Note: the PDK is modified. The flow below ran on ASAP7 with modified .lib files, in which the cells' delays, pin capacitances and power were randomly rescaled. The results are therefore not those of the original ASAP7. The other PDK files (.lef, .gds, wire RC) are unchanged.

--- src/rtl/relu_ctrl_pkg.sv ---
// relu_ctrl shared types: FSM state encoding and FIFO depth.
// Optional feature macro used by relu_ctrl: RELU_CTRL_PERF_EN.
package relu_ctrl_pkg;

    typedef enum logic [1:0] {
        IDLE,
        RUN,
        DRAIN,
        DONE
    } relu_ctrl_state_e;

    localparam int RELU_CTRL_FIFO_DEPTH = 2;

endpackage

--- src/rtl/relu_ctrl_relu_arr.sv ---
// relu_arr: combinational per-word ReLU over one row.
// With en_i low every word passes through untouched.
module relu_arr #(
    parameter int SYS_COL    = 16,
    parameter int DATA_WIDTH = 32
) (
    input  logic                  en_i,
    input  logic [DATA_WIDTH-1:0] data_i [0:SYS_COL-1],
    output logic [DATA_WIDTH-1:0] data_o [0:SYS_COL-1]
);

    // Zero negative words when enabled, otherwise pass through.
    always_comb begin
        for (int i = 0; i < SYS_COL; i++) begin
            if (en_i && data_i[i][DATA_WIDTH-1]) begin
                data_o[i] = '0;
            end else begin
                data_o[i] = data_i[i];
            end
        end
    end

endmodule

--- src/rtl/relu_ctrl.sv ---
// relu_ctrl: layer sequencer for the activation stage, 2-entry row FIFO.
// Define RELU_CTRL_PERF_EN to add the perf_stall_cnt port and counter.
module relu_ctrl
    import relu_ctrl_pkg::*;
#(
    parameter int SYS_COL    = 16,
    parameter int DATA_WIDTH = 32,
    parameter int ADDR_WIDTH = 10
) (
    input  logic                  clk,
    input  logic                  rst_n,
    input  logic                  cfg_valid,
    output logic                  cfg_ready,
    input  logic                  cfg_relu_en,
    input  logic [ADDR_WIDTH:0]   cfg_rows,
    input  logic [ADDR_WIDTH-1:0] cfg_base,
    input  logic                  in_valid,
    output logic                  in_ready,
    input  logic [DATA_WIDTH-1:0] in_data  [0:SYS_COL-1],
    output logic                  out_valid,
    input  logic                  out_ready,
    output logic [ADDR_WIDTH-1:0] out_addr,
    output logic [DATA_WIDTH-1:0] out_data [0:SYS_COL-1],
    output logic                  busy,
    output logic                  done
`ifdef RELU_CTRL_PERF_EN
    ,
    output logic [31:0]           perf_stall_cnt
`endif
);

    localparam int PTR_W = $clog2(RELU_CTRL_FIFO_DEPTH);
    localparam logic [PTR_W-1:0]    PTR_ONE  = 1;
    localparam logic [PTR_W:0]      CNT_ONE  = 1;
    localparam logic [PTR_W:0]      CNT_FULL = RELU_CTRL_FIFO_DEPTH;
    localparam logic [ADDR_WIDTH:0] ACC_ONE  = 1;
    localparam logic [ADDR_WIDTH-1:0] EMIT_ONE = 1;

    relu_ctrl_state_e state_q, state_d;

    logic                  relu_en_q, relu_en_d;
    logic [ADDR_WIDTH:0]   rows_q, rows_d;
    logic [ADDR_WIDTH-1:0] base_q, base_d;
    logic [ADDR_WIDTH:0]   acc_q, acc_d;
    logic [ADDR_WIDTH-1:0] emit_q, emit_d;

    logic [DATA_WIDTH-1:0] mem_q [0:RELU_CTRL_FIFO_DEPTH-1][0:SYS_COL-1];
    logic [PTR_W-1:0]      wr_ptr_q, rd_ptr_q;
    logic [PTR_W:0]        cnt_q;

    logic [DATA_WIDTH-1:0] act [0:SYS_COL-1];
    logic fifo_full, fifo_empty;
    logic push, pop, cfg_fire;

    relu_arr #(
        .SYS_COL   (SYS_COL),
        .DATA_WIDTH(DATA_WIDTH)
    ) u_relu (
        .en_i  (relu_en_q),
        .data_i(in_data),
        .data_o(act)
    );

    assign fifo_full  = (cnt_q == CNT_FULL);
    assign fifo_empty = (cnt_q == '0);

    assign cfg_ready = (state_q == IDLE);
    assign busy      = (state_q != IDLE);
    assign done      = (state_q == DONE);
    assign cfg_fire  = cfg_ready && cfg_valid;

    // in_ready looks only at FIFO occupancy, never at out_ready.
    assign in_ready = (state_q == RUN) && (acc_q < rows_q) && !fifo_full;
    assign push     = in_valid && in_ready;

    assign out_valid = !fifo_empty;
    assign out_data  = mem_q[rd_ptr_q];
    assign out_addr  = base_q + emit_q;
    assign pop       = out_valid && out_ready;

    // Next-state and layer bookkeeping.
    always_comb begin
        state_d   = state_q;
        relu_en_d = relu_en_q;
        rows_d    = rows_q;
        base_d    = base_q;
        acc_d     = acc_q;
        emit_d    = emit_q;
        if (push) begin
            acc_d = acc_q + ACC_ONE;
        end
        if (pop) begin
            emit_d = emit_q + EMIT_ONE;
        end
        unique case (state_q)
            IDLE: begin
                if (cfg_valid) begin
                    relu_en_d = cfg_relu_en;
                    rows_d    = cfg_rows;
                    base_d    = cfg_base;
                    acc_d     = '0;
                    emit_d    = '0;
                    state_d   = (cfg_rows == '0) ? DONE : RUN;
                end
            end
            RUN: begin
                if (push && (acc_q + ACC_ONE == rows_q)) begin
                    state_d = DRAIN;
                end
            end
            // Leave as the last row drains so done follows the final handshake.
            DRAIN: begin
                if (fifo_empty || (cnt_q == CNT_ONE && pop)) begin
                    state_d = DONE;
                end
            end
            DONE: begin
                state_d = IDLE;
            end
        endcase
    end

    // FSM state and latched layer configuration.
    always_ff @(posedge clk or negedge rst_n) begin
        if (!rst_n) begin
            state_q   <= IDLE;
            relu_en_q <= 1'b0;
            rows_q    <= '0;
            base_q    <= '0;
            acc_q     <= '0;
            emit_q    <= '0;
        end else begin
            state_q   <= state_d;
            relu_en_q <= relu_en_d;
            rows_q    <= rows_d;
            base_q    <= base_d;
            acc_q     <= acc_d;
            emit_q    <= emit_d;
        end
    end

    // Two-entry row FIFO; simultaneous push and pop keep occupancy.
    always_ff @(posedge clk or negedge rst_n) begin
        if (!rst_n) begin
            wr_ptr_q <= '0;
            rd_ptr_q <= '0;
            cnt_q    <= '0;
            for (int e = 0; e < RELU_CTRL_FIFO_DEPTH; e++) begin
                for (int w = 0; w < SYS_COL; w++) begin
                    mem_q[e][w] <= '0;
                end
            end
        end else begin
            if (push) begin
                mem_q[wr_ptr_q] <= act;
                wr_ptr_q        <= wr_ptr_q + PTR_ONE;
            end
            if (pop) begin
                rd_ptr_q <= rd_ptr_q + PTR_ONE;
            end
            if (push && !pop) begin
                cnt_q <= cnt_q + CNT_ONE;
            end else if (pop && !push) begin
                cnt_q <= cnt_q - CNT_ONE;
            end
        end
    end

`ifdef RELU_CTRL_PERF_EN
    logic [31:0] stall_q;

    // Saturating count of cycles a row waits on the output buffer.
    always_ff @(posedge clk or negedge rst_n) begin
        if (!rst_n) begin
            stall_q <= '0;
        end else if (cfg_fire) begin
            stall_q <= '0;
        end else if (out_valid && !out_ready && stall_q != '1) begin
            stall_q <= stall_q + 32'd1;
        end
    end

    assign perf_stall_cnt = stall_q;
`else
    logic unused_cfg_fire;
    assign unused_cfg_fire = cfg_fire;
`endif

endmodule

--- config.mk ---
export PLATFORM = asap7
export DESIGN_NAME = relu_ctrl
export DESIGN_NICKNAME = d
export VERILOG_FILES = /design/src/rtl/relu_ctrl_pkg.sv /design/src/rtl/relu_ctrl_relu_arr.sv /design/src/rtl/relu_ctrl.sv
export SDC_FILE = /design/constraint.sdc
export NUM_CORES = 2
export LEC_CHECK = 0
export ABC_AREA = 1
export BC_NLDM_LIB_FILES = /design/modified/asap7sc7p5t_AO_RVT_FF_nldm_211120.lib /design/modified/asap7sc7p5t_INVBUF_RVT_FF_nldm_220122.lib /design/modified/asap7sc7p5t_OA_RVT_FF_nldm_211120.lib /design/modified/asap7sc7p5t_SIMPLE_RVT_FF_nldm_211120.lib /design/modified/asap7sc7p5t_SEQ_RVT_FF_nldm_220123.lib
export BUFFER_PORTS_ARGS = -buffer_cell BUFx2_ASAP7_75t_R
export CAP_MARGIN = 25
export CORE_ASPECT_RATIO = 1.1
export CORE_MARGIN = 1.2
export CORE_UTILIZATION = 52
export CORNER = BC
export DETAILED_ROUTE_END_ITERATION = 7
export GPL_TIMING_DRIVEN = 0
export PLACE_DENSITY = 0.87
export SLEW_MARGIN = 10
export SYNTH_ARGS = -nofsm -noshare
export SYNTH_HDL_FRONTEND = slang
export SYNTH_HIERARCHICAL = 1
export SYNTH_MINIMUM_KEEP_SIZE = 0
export SYNTH_SLANG_ARGS = --single-unit
--- constraint.sdc ---
# times in ps, capacitances in fF
create_clock -name clk -period 380 [get_ports clk]
set_input_delay 19 -clock clk [delete_from_list [all_inputs] [get_ports clk]]
set_output_delay 19 -clock clk [all_outputs]
set_load 0.5 [all_outputs]
--- asap7_excerpts/config.mk ---
# Some lines of asap7/config.mk
# A value set with ?= is a default, which the design's own settings replace.
export DONT_USE_CELLS          = *x1p*_ASAP7* *xp*_ASAP7*
export DONT_USE_CELLS          += SDF* ICG*
export MIN_ROUTING_LAYER       ?= M2
export MIN_CLK_ROUTING_LAYER   ?= M4
export MAX_ROUTING_LAYER       ?= M7
--- asap7_excerpts/tech.lef ---
# Some lines of asap7/lef/asap7_tech_1x_201209.lef
LAYER M2
  TYPE ROUTING ;
  DIRECTION HORIZONTAL ;
  WIDTH 0.018 ;
  PITCH 0.045 0.036 ;
END M2
LAYER M3
  TYPE ROUTING ;
  DIRECTION VERTICAL ;
  PITCH 0.036 ;
  WIDTH 0.018 ;
END M3
LAYER M4
  TYPE ROUTING ;
  DIRECTION HORIZONTAL ;
  PITCH 0.048 ;
  WIDTH 0.024 ;
END M4
LAYER M5
  TYPE ROUTING ;
  DIRECTION VERTICAL ;
  PITCH 0.048 ;
  WIDTH 0.024 ;
END M5
LAYER M6
  TYPE ROUTING ;
  DIRECTION HORIZONTAL ;
  PITCH 0.064 ;
  WIDTH 0.032 ;
END M6
LAYER M7
  TYPE ROUTING ;
  DIRECTION VERTICAL ;
  PITCH 0.064 ;
  WIDTH 0.032 ;
  TYPE ROUTING ;
  DIRECTION VERTICAL ;
END M7
# Some lines of asap7/lef/asap7sc7p5t_28_R_1x_220121a.lef
SITE asap7sc7p5t
  CLASS CORE ;
  SIZE 0.054 BY 0.270 ;
END asap7sc7p5t
--- asap7_excerpts/setRC.tcl ---
# Some lines of asap7/setRC.tcl
# kohm/um and fF/um, for estimates until the routed wires are extracted.
set_layer_rc -layer M2 -resistance 4.62311E-02 -capacitance 1.84542E-01
set_layer_rc -layer M3 -resistance 3.63251E-02 -capacitance 1.53955E-01
set_layer_rc -layer M4 -resistance 2.03083E-02 -capacitance 1.89434E-01
set_layer_rc -layer M5 -resistance 1.93005E-02 -capacitance 1.71593E-01
set_layer_rc -layer M6 -resistance 1.18619E-02 -capacitance 1.76146E-01
set_layer_rc -layer M7 -resistance 1.25311E-02 -capacitance 1.47030E-01
set_wire_rc -signal -resistance 3.23151E-02 -capacitance 1.73323E-01
set_wire_rc -clock -resistance 5.13971E-02 -capacitance 1.44549E-01
--- asap7_excerpts/modified/cells.lib ---
/* Modified .lib (not the original ASAP7 values) */
/* Excerpt of the modified library that the flow read. Cells: for some kinds of gate, the type with
   the most total area after synthesis. It also covers part of the worst setup path after synthesis.
   Delay tables are given for some arcs of that path, cut to the rows and columns near its slews and
   loads. The other tables are samples, cut to their first index points. Units and nominal
   conditions, the same in each file, are given once. Everything else is left out. */
/* /design/modified/asap7sc7p5t_AO_RVT_FF_nldm_211120.lib (modified) */
library (asap7sc7p5t_AO_RVT_FF_nldm_211120) {
  delay_model : table_lookup;
  capacitive_load_unit (1,ff);
  leakage_power_unit : "1pW";
  time_unit : "1ps";
  voltage_unit : "1V";
  nom_voltage : 0.77;
  lu_table_template (delay_template_7x7_x1) {
    variable_1 : input_net_transition;
    variable_2 : total_output_net_capacitance;
  }
  cell (AOI21x1_ASAP7_75t_R) {
    area : 0.11664;
    leakage_power () {
      value : 187.439;
    }
    pin (Y) {
      direction : output;
      function : "(!A1 * !B) + (!A2 * !B)";
      timing () {
        related_pin : "A1";
        timing_sense : negative_unate;
        timing_type : combinational;
        cell_rise (delay_template_7x7_x1) {
          index_1 ("5, 10");
          index_2 ("0.36, 0.72");
          values ( \
            "8.6538, 10.1563", \
            "10.0171, 11.6875" \
          );
        }
      }
    }
    pin (A1) {
      direction : input;
      capacitance : 1.50015;
    }
    pin (A2) {
      direction : input;
      capacitance : 1.31862;
    }
    pin (B) {
      direction : input;
      capacitance : 1.50236;
    }
  }
}
/* /design/modified/asap7sc7p5t_INVBUF_RVT_FF_nldm_220122.lib (modified) */
library (asap7sc7p5t_INVBUF_RVT_FF_nldm_211120) {
  lu_table_template (delay_template_7x7_x1) {
    variable_1 : input_net_transition;
    variable_2 : total_output_net_capacitance;
  }
  cell (BUFx6f_ASAP7_75t_R) {
    area : 0.1458;
    leakage_power () {
      value : 495.767;
    }
    pin (Y) {
      direction : output;
      function : "A";
      timing () {
        related_pin : "A";
        timing_sense : positive_unate;
        timing_type : combinational;
        cell_rise (delay_template_7x7_x1) {
          index_1 ("40, 80");
          index_2 ("5.76, 11.52, 23.04");
          values ( \
            "32.8339, 37.6306, 46.3086", \
            "40.2077, 45.1645, 53.8562" \
          );
        }
      }
    }
    pin (A) {
      direction : input;
      capacitance : 1.59979;
    }
  }
  cell (INVx1_ASAP7_75t_R) {
    area : 0.04374;
    leakage_power () {
      value : 62.6231;
    }
    pin (Y) {
      direction : output;
      function : "!A";
      timing () {
        related_pin : "A";
        timing_sense : negative_unate;
        timing_type : combinational;
        cell_rise (delay_template_7x7_x1) {
          index_1 ("20, 40, 80");
          index_2 ("1.44, 2.88");
          values ( \
            "18.2563, 25.3974", \
            "24.3102, 33.8763", \
            "32.8485, 45.6004" \
          );
        }
      }
    }
    pin (A) {
      direction : input;
      capacitance : 0.560647;
    }
  }
}
/* /design/modified/asap7sc7p5t_OA_RVT_FF_nldm_211120.lib (modified) */
library (asap7sc7p5t_OA_RVT_FF_nldm_211120) {
  lu_table_template (delay_template_7x7_x1) {
    variable_1 : input_net_transition;
    variable_2 : total_output_net_capacitance;
  }
  power_lut_template (power_template_7x7_x1) {
    variable_1 : input_transition_time;
    variable_2 : total_output_net_capacitance;
  }
  cell (OA21x2_ASAP7_75t_R) {
    area : 0.10206;
    leakage_power () {
      value : 163.382;
    }
    pin (Y) {
      direction : output;
      function : "(A1 * B) + (A2 * B)";
      timing () {
        related_pin : "A2";
        timing_sense : positive_unate;
        timing_type : combinational;
        cell_rise (delay_template_7x7_x1) {
          index_1 ("10, 20");
          index_2 ("1.44, 2.88, 5.76");
          values ( \
            "24.0593, 27.7408, 34.0717", \
            "28.0123, 31.6842, 38.018" \
          );
        }
      }
      internal_power () {
        related_pin : "B";
        when : "(!A1 * A2)";
        rise_power (power_template_7x7_x1) {
          index_1 ("5, 10, 20");
          index_2 ("1.44, 2.88, 5.76");
          values ( \
            "0.201201, 0.210512, 0.220888", \
            "0.195734, 0.204427, 0.215354", \
            "0.191327, 0.197547, 0.201379" \
          );
        }
      }
    }
    pin (A1) {
      direction : input;
      capacitance : 0.507053;
    }
    pin (A2) {
      direction : input;
      capacitance : 0.531762;
    }
    pin (B) {
      direction : input;
      capacitance : 0.521783;
    }
  }
}
/* /design/modified/asap7sc7p5t_SIMPLE_RVT_FF_nldm_211120.lib (modified) */
library (asap7sc7p5t_SIMPLE_RVT_FF_nldm_250407) {
  lu_table_template (delay_template_7x7) {
    variable_1 : input_net_transition;
    variable_2 : total_output_net_capacitance;
  }
  power_lut_template (power_template_7x7) {
    variable_1 : input_transition_time;
    variable_2 : total_output_net_capacitance;
  }
  cell (AND2x2_ASAP7_75t_R) {
    area : 0.08748;
    cell_leakage_power : 150.793;
    leakage_power () {
      value : 150.793;
    }
    pin (Y) {
      direction : output;
      function : "(A * B)";
      timing () {
        related_pin : "A";
        timing_sense : positive_unate;
        timing_type : combinational;
        cell_rise (delay_template_7x7) {
          index_1 ("5, 10");
          index_2 ("1.44, 2.88, 5.76");
          values ( \
            "17.4452, 20.4323, 25.5851", \
            "18.6096, 21.5939, 26.7399" \
          );
        }
      }
    }
    pin (A) {
      direction : input;
      capacitance : 0.678632;
    }
    pin (B) {
      direction : input;
      capacitance : 0.692413;
    }
  }
  cell (MAJx2_ASAP7_75t_R) {
    area : 0.13122;
    cell_leakage_power : 187.984;
    leakage_power () {
      value : 187.984;
    }
    pin (Y) {
      direction : output;
      function : "(A * B) + (A * C) + (B * C)";
      timing () {
        related_pin : "A";
        timing_sense : positive_unate;
        timing_type : combinational;
        cell_rise (delay_template_7x7) {
          index_1 ("5, 10");
          index_2 ("1.44, 2.88");
          values ( \
            "21.0997, 24.3641", \
            "22.9335, 26.1929" \
          );
        }
      }
    }
    pin (A) {
      direction : input;
      capacitance : 0.732699;
    }
    pin (B) {
      direction : input;
      capacitance : 1.38828;
    }
    pin (C) {
      direction : input;
      capacitance : 1.19554;
    }
  }
  cell (NAND2x1_ASAP7_75t_R) {
    area : 0.08748;
    cell_leakage_power : 131.441;
    leakage_power () {
      value : 131.441;
    }
    pin (Y) {
      direction : output;
      function : "(!A) + (!B)";
      internal_power () {
        related_pin : "B";
        rise_power (power_template_7x7) {
          index_1 ("5, 10");
          index_2 ("0.72, 1.44");
          values ( \
            "0.287481, 0.31431", \
            "0.2622, 0.285476" \
          );
        }
      }
    }
    pin (A) {
      direction : input;
      capacitance : 1.12214;
    }
    pin (B) {
      direction : input;
      capacitance : 1.12377;
    }
  }
  cell (NAND2x2_ASAP7_75t_R) {
    area : 0.1458;
    pin (Y) {
      direction : output;
      function : "(!A) + (!B)";
      timing () {
        related_pin : "B";
        timing_sense : negative_unate;
        timing_type : combinational;
        cell_rise (delay_template_7x7) {
          index_1 ("20, 40");
          index_2 ("5.76, 11.52, 23.04");
          values ( \
            "25.6045, 37.0881, 59.7036", \
            "33.734, 47.1936, 69.9188" \
          );
        }
      }
    }
    pin (A) {
      direction : input;
      capacitance : 2.18305;
    }
    pin (B) {
      direction : input;
      capacitance : 2.31063;
    }
  }
  cell (NOR2x1_ASAP7_75t_R) {
    area : 0.08748;
    cell_leakage_power : 63.7633;
    leakage_power () {
      value : 63.7633;
    }
    pin (Y) {
      direction : output;
      function : "(!A * !B)";
      timing () {
        related_pin : "B";
        timing_sense : negative_unate;
        timing_type : combinational;
        cell_fall (delay_template_7x7) {
          index_1 ("10, 20, 40");
          index_2 ("0.72, 1.44, 2.88");
          values ( \
            "8.22874, 10.5239, 14.5919", \
            "10.2199, 13.2547, 18.1079", \
            "12.8948, 16.8396, 23.2086" \
          );
        }
      }
    }
    pin (A) {
      direction : input;
      capacitance : 1.19838;
    }
    pin (B) {
      direction : input;
      capacitance : 1.21461;
    }
  }
  cell (OR2x2_ASAP7_75t_R) {
    area : 0.08748;
    cell_leakage_power : 208.258;
    leakage_power () {
      value : 208.258;
    }
    pin (Y) {
      direction : output;
      function : "(A) + (B)";
      timing () {
        related_pin : "A";
        timing_sense : positive_unate;
        timing_type : combinational;
        cell_rise (delay_template_7x7) {
          index_1 ("5, 10");
          index_2 ("1.44, 2.88, 5.76");
          values ( \
            "15.5692, 18.1365, 22.6623", \
            "17.2704, 19.831, 24.3652" \
          );
        }
      }
    }
    pin (A) {
      direction : input;
      capacitance : 0.711908;
    }
    pin (B) {
      direction : input;
      capacitance : 0.709332;
    }
  }
  cell (TIEHIx1_ASAP7_75t_R) {
    area : 0.04374;
    cell_leakage_power : 1.1243;
    leakage_power () {
      value : 1.1243;
    }
    pin (H) {
      direction : output;
      function : "1";
    }
  }
  cell (XOR2x2_ASAP7_75t_R) {
    area : 0.16038;
    cell_leakage_power : 276.01;
    leakage_power () {
      value : 276.01;
    }
    pin (Y) {
      direction : output;
      function : "(A * !B) + (!A * B)";
      timing () {
        related_pin : "A";
        timing_sense : non_unate;
        timing_type : combinational;
        cell_rise (delay_template_7x7) {
          index_1 ("5, 10");
          index_2 ("1.44, 2.88");
          values ( \
            "29.3386, 32.6221", \
            "31.2022, 34.491" \
          );
        }
      }
    }
    pin (A) {
      direction : input;
      capacitance : 0.876327;
    }
    pin (B) {
      direction : input;
      capacitance : 0.951931;
    }
  }
}
/* /design/modified/asap7sc7p5t_SEQ_RVT_FF_nldm_220123.lib (modified) */
library (asap7sc7p5t_SEQ_RVT_FF_nldm_220123) {
  lu_table_template (delay_template_7x7) {
    variable_1 : input_net_transition;
    variable_2 : total_output_net_capacitance;
  }
  power_lut_template (passive_power_template_7x1) {
    variable_1 : input_transition_time;
  }
  cell (DFFASRHQNx1_ASAP7_75t_R) {
    area : 0.37908;
    leakage_power () {
      value : 404.223;
    }
    pin (QN) {
      direction : output;
      function : "IQN";
      timing () {
        related_pin : "CLK";
        timing_sense : non_unate;
        timing_type : rising_edge;
        cell_fall (delay_template_7x7) {
          index_1 ("5, 10");
          index_2 ("1.44, 2.88, 5.76, 11.52");
          values ( \
            "42.0583, 48.6269, 58.6455, 74.8027", \
            "43.657, 50.2263, 60.2419, 76.3985" \
          );
        }
      }
    }
    pin (CLK) {
      direction : input;
      capacitance : 0.407553;
      internal_power () {
        when : "(!D * !RESETN * !SETN * !QN)";
        rise_power (passive_power_template_7x1) {
          index_1 ("5, 10");
          values ( \
            "0.47499, 0.468117" \
          );
        }
      }
    }
    pin (D) {
      direction : input;
      capacitance : 0.504977;
    }
    pin (RESETN) {
      direction : input;
      capacitance : 0.650356;
    }
    pin (SETN) {
      direction : input;
      capacitance : 0.943213;
    }
    ff (IQN,IQNN) {
      clear : "!SETN";
      clocked_on : "CLK";
      next_state : "!D";
      preset : "!RESETN";
    }
  }
}
(results with the modified .lib)
# Use of the excerpt's cells after synthesis
[synth_cells_by_type] cell_type="DFFASRHQNx1" n=1073 area_um2=406.753
[synth_cells_by_type] cell_type="OA21x2" n=1045 area_um2=106.653
[synth_cells_by_type] cell_type="NAND2x1" n=1044 area_um2=91.329
[synth_cells_by_type] cell_type="AOI21x1" n=518 area_um2=60.420
[synth_cells_by_type] cell_type="AND2x2" n=527 area_um2=46.102
[synth_cells_by_type] cell_type="NOR2x1" n=501 area_um2=43.827
[synth_cells_by_type] cell_type="INVx1" n=556 area_um2=24.319
[synth_cells_by_type] cell_type="BUFx6f" n=97 area_um2=14.143
[synth_cells_by_type] cell_type="XOR2x2" n=30 area_um2=4.811
[synth_cells_by_type] cell_type="MAJx2" n=5 area_um2=0.656
[synth_cells_by_type] cell_type="OR2x2" n=4 area_um2=0.350
[synth_cells_by_type] cell_type="NAND2x2" n=2 area_um2=0.292
[synth_cells_by_type] cell_type="TIEHIx1" n=1 area_um2=0.044
[synth_cells_by_type] cell_type="other types (21)" n=485 area_um2=52.794
[synth_cells_by_type] cell_type="total" n=5888 area_um2=852.493

# Cell delays on the worst setup path before layout
# No wires, ideal clock.
[synth_launch] path_type="reg2reg" launch_clock_arrival_ps=0.0
[synth_path_arcs] cell_type="DFFASRHQNx1" arc="CLK -> QN" edge_in_out="rise -> fall" in_slew_ps=0.0 fanout=3 output_load_fF=2.96 arc_delay_ps=47.3 t_out_ps=47.3
[synth_path_arcs] cell_type="INVx1" arc="A -> Y" edge_in_out="fall -> rise" in_slew_ps=28.3 fanout=2 output_load_fF=2.17 arc_delay_ps=24.9 t_out_ps=72.2
[synth_path_arcs] cell_type="NOR2x1" arc="B -> Y" edge_in_out="rise -> fall" in_slew_ps=31.2 fanout=1 output_load_fF=1.20 arc_delay_ps=14.1 t_out_ps=86.2
[synth_path_arcs] cell_type="NOR2x1" arc="A -> Y" edge_in_out="fall -> rise" in_slew_ps=15.8 fanout=2 output_load_fF=2.61 arc_delay_ps=16.8 t_out_ps=103.0
[synth_path_arcs] cell_type="OAI21x1" arc="B -> Y" edge_in_out="rise -> fall" in_slew_ps=24.6 fanout=1 output_load_fF=1.20 arc_delay_ps=17.0 t_out_ps=120.0
[synth_path_arcs] cell_type="NOR2x1" arc="A -> Y" edge_in_out="fall -> rise" in_slew_ps=20.4 fanout=1 output_load_fF=1.12 arc_delay_ps=12.8 t_out_ps=132.8
[synth_path_arcs] cell_type="NAND2x1" arc="B -> Y" edge_in_out="rise -> fall" in_slew_ps=14.0 fanout=1 output_load_fF=1.00 arc_delay_ps=11.1 t_out_ps=143.9
[synth_path_arcs] cell_type="OAI21x1" arc="A1 -> Y" edge_in_out="fall -> rise" in_slew_ps=13.9 fanout=4 output_load_fF=4.53 arc_delay_ps=29.3 t_out_ps=173.2
[synth_path_arcs] cell_type="NOR2x2" arc="B -> Y" edge_in_out="rise -> fall" in_slew_ps=46.9 fanout=9 output_load_fF=8.72 arc_delay_ps=29.9 t_out_ps=203.1
[synth_path_arcs] cell_type="NAND2x2" arc="B -> Y" edge_in_out="fall -> rise" in_slew_ps=36.9 fanout=7 output_load_fF=6.45 arc_delay_ps=34.0 t_out_ps=237.2
[synth_path_arcs] cell_type="BUFx6f" arc="A -> Y" edge_in_out="rise -> rise" in_slew_ps=43.0 fanout=10 output_load_fF=17.48 arc_delay_ps=42.7 t_out_ps=279.9
[synth_path_arcs] cell_type="BUFx12f" arc="A -> Y" edge_in_out="rise -> rise" in_slew_ps=34.7 fanout=10 output_load_fF=15.71 arc_delay_ps=34.2 t_out_ps=314.1
[synth_path_arcs] cell_type="BUFx4f" arc="A -> Y" edge_in_out="rise -> rise" in_slew_ps=21.6 fanout=10 output_load_fF=5.32 arc_delay_ps=30.0 t_out_ps=344.1
[synth_path_arcs] cell_type="OA21x2" arc="A2 -> Y" edge_in_out="rise -> rise" in_slew_ps=18.4 fanout=1 output_load_fF=0.50 arc_delay_ps=25.0 t_out_ps=369.1
[synth_capture] t_arrival_ps=369.1 required_ps=364.5 slack_ps=-4.5

(results with the modified .lib)
==> impl_metrics.yaml <==
run_status:
  status: "finished, violations left"
  failed_checks: "negative setup slack"
place:
  place_hpwl_um: 18650
  gp_congestion: 0.6232
  io_buffers: 1065
  dp.cells: 8430
global_route:
  grtUsagem3_pct: 39.75
  use_m2_pct: 37.33
  grt_max_degree: 93
  overflow: 0
  grt_pass1_wl_um: 42870
  grtUsageTotal_pct: 18.86
  top_usage_layer: "M3"
  grt_pass1_vias: 69610
  use_m4_pct: 8.269
pwr:
  vdd_drop_max_mv: 10.31
  leakage_nw: 1410
  p_per_area_nw_per_um2: 26640
synth:
  yosys.area_share.simple_pct: 23.22
  seq_area_frac_synth_pct: 47.71
  async_reset_ff_share_pct: 100.0
  syn_inst: 5888
  synth-main-ff-cell: "DFFASRHQNx1"
  synthXorXnorAreaFrac_pct: 0.7713
  yosysWarnings: 33
  avgSynthCellArea_sq_um: 0.1448
  syn_area_sq_um: 852.5
  synth_compound_area_share_pct: 20.21
  ys_ff_latch: 1073
  synth_adder_area_share_pct: 0.1249
  synth_cell_types: 34
  synth_comb_area_leader: "simple AND/OR/NAND/NOR gates"
sta:
  skew_ps: 16.74
  fmax_ghz: 2.047
  finalCritPeriodShare_pct: 128.5
  finalSetupViolCount: 1763
  drv_slew: 0
  fin_setup_tns_ps: -125369
  fin_ws_ps: -108.4
  hold_viol_final: 0
  grt_setup_unrepaired: "true"
  fin_crit_ps: 488.4
  relSlewSlack_pct: 27.28
  worst_pin_slew_ps: 232.7
cells_and_area:
  syn_to_final_growth_pct: 46.15
  drive_gt1_share_pct: 55.20
  fin_nets: 11270
  layoutNonFillerInstCount: 11150
  antenna_cells: 0
  fillerInstances: 4580
  utilization_pct: 76.72
  regArea_sq_um: 406.8
  multi_input_area_sq_um: 379.8
setup_path:
  critPathSlowestCell: "DFFASRHQNx1"
  cp_num_buf_inv: 1
  required_ps: 361
  worstSetupPathType: "reg2out"
  crit_path_frequent_cell: "OAI22x1"
  critical_path.max_stage_delay_ps: 60
  regToRegStartpoint: "state_q[0]"
  worstSetupEndpointType: "output pin"
  arrival_ps: 469
  worstSetupStartpointType: "flip-flop"
  worstPathMaxFanout: 3
  path_cells: "AO22x1 > OAI22x1 > FAx1 > OA21x2 > AO21x1 > NOR2x1 > OAI22x1 > XOR2x2 > BUFx3"
  crit_family: "compound AO/OA/AOI/OAI gates"
  crit_start: "emit_q[2]"
hold_path:
  min-delay-start: "in_data[440]"
  hp-class: "in2reg"
detailed_routing:
  wl_m3_um: 18070
  via_per_inst: 7.791
  drt-initial-drc-count: 2330
  dr_wl_m4_um: 6790
  vias: 86870
  m2_length_um: 8355
  route.detailed.drc: 0
  drt-total-wl_um: 36500
  dr.pass1.iters: 7
  routedWlPerCell_um: 3.273
  antenna_left: 0
floorplan:
  dieArea_sq_um: 1840
  rows: 156
  die_w_um: 41.01
  die_h_um: 44.87
  start_util_pct: 52.49
  io_pins: 1066
  core-area_sq_um: 1624
clocking:
  numCtsBuffers: 45
  clock_latency_ps: 143
  max-clock-path-buffers: 3
  cts-htree-levels: 2
  clkSinkCount: 1073
  cts.reportedPaths.clkPinSlew_ps: 38
  cts_tree: "done"
  cts_root_buf: "BUFx8"
flow_run:
  drv_cap: 0
worst reg2reg max path: cells and delay by family, from the launching register on:
family,cells,stage delay (ps)
AOI/OAI and AO/OA,3,80
buffers and inverters,5,180
DFF,1,58
and+or+nand+nor,6,147
placed cells by master (no fill, tap or decap), drive strengths merged, types with 5 or more instances in the layout:
| cell type | Yosys | layout |
|---|---|---|
| AND2 | 540 | 540 |
| DFFASRHQN | 1073 | 1073 |
| XOR2 | 30 | 30 |
| TIEHI | 1 | 1073 |
| OA21 | 1045 | 1045 |
| BUF | 401 | 4173 |
| AND3 | 10 | 10 |
| AO21 | 32 | 32 |
| INV | 558 | 582 |
| MAJ | 5 | 5 |
| XNOR2 | 11 | 11 |
| NOR2 | 582 | 582 |
| AOI21 | 518 | 518 |
| OAI21 | 12 | 12 |
| NAND2 | 1046 | 1047 |
power by group:
| group | switching (mW) | total (mW) | internal [mW] | leakage [nW] |
|---|---|---|---|---|
| Clock | 1.40 | 2.74 | 1.33 | 30.3 |
| Combinational | 8.06 | 17.9 | 9.83 | 1100 |
| Sequential | 2.06 | 12.6 | 10.5 | 281 |
| Total | 11.5 | 33.2 | 21.7 | 1410 |
Yosys cell counts (all sizes together), types with 5 or more instances:
master     count  area (sq um)
NOR2         582         55.64
AND2         540         48.14
AOI21        518         60.42
BUF          401         43.38
XOR2          30         4.811
XNOR2         11         1.764
AND3          10        0.8748
MAJ            5        0.6561
AO21          32         2.799
DFFASRHQN   1073         406.8
OA21        1045         106.7
INV          558         24.44
NAND2       1046         91.62
OAI21         12         1.400
logic make-up (layout without fill, tap and decap cells):
| group | Yosys count | in the layout |
|---|---|---|
| buf+inv | 959 | 4758 |
| fa+ha+maj | 7 | 7 |
| xor+xnor | 41 | 41 |
| flops | 1073 | 1073 |
| other cells | 1 | 1073 |
| simple gates | 2193 | 2194 |
| compound gates | 1614 | 1614 |
final timing paths:
path	slack (ps)	cells past startpoint	endpoint
setup / recovery	-108	9	out_addr[8]
setup reg to reg	-106	14	mem_q[430]
max in group asynchronous	-100	10	mem_q[576]
hold / removal	10	8	mem_q[440]
min in group asynchronous	23	6	mem_q[328]
hold reg to reg	57	1	cnt_q[1]
per-stage QoR:
step                cell area [sq um]  power [mW]  setup slack (ps)  hold slack, ps
finish                           1246       33.19            -108.4           10.23
global route                     1246       33.56            -120.3           2.925
CTS                              1155       30.49            -92.73          -79.41
detailed placement              994.9       26.31            -99.92           38.60
global placement                988.6       26.90             -1553           47.16
floorplan                       899.6       22.40             2.509           1.420
area by class of cell:
cell class,instances,area share (%)
plain buffers,396,5.313
tie cells,1073,3.767
repair inverters,1,0.01170
inverters,558,1.980
clock inverters,26,0.2130
flip-flops and latches,1073,32.65
multi-input cells,3856,30.48
clock buffers,54,1.173
well taps,391,0.9151
repair buffers,3723,23.50
flip-flops by register name (all words and copies together) (netlist names):
signal and count:
state_q 2, base_q 10, emit_q 10, rd_ptr_q 1, acc_q 11, cnt_q 2, wr_ptr_q 1, relu_en_q 1
mem_q 1024, rows_q 11
layer usage:
metal	up-vias	share of wire [%]
M3	12990	49
M5	89	8.5
M2	44420	23
M4	2357	19
M6	28	0.23
M1	26990	-
M7	-	0.24
what timing repair did:
item / CTS / global route
endpoints found under the setup margin: 1544 / 1715
cloned: 24 / 88
gates resized for setup: 353 / 467
endpoints found under the hold margin: 1324 / 385
setup buffers: 32 / 65
hold buffers: 1715 / 724
pin swaps: 25 / 18
Power figures use the tool's default switching activity.
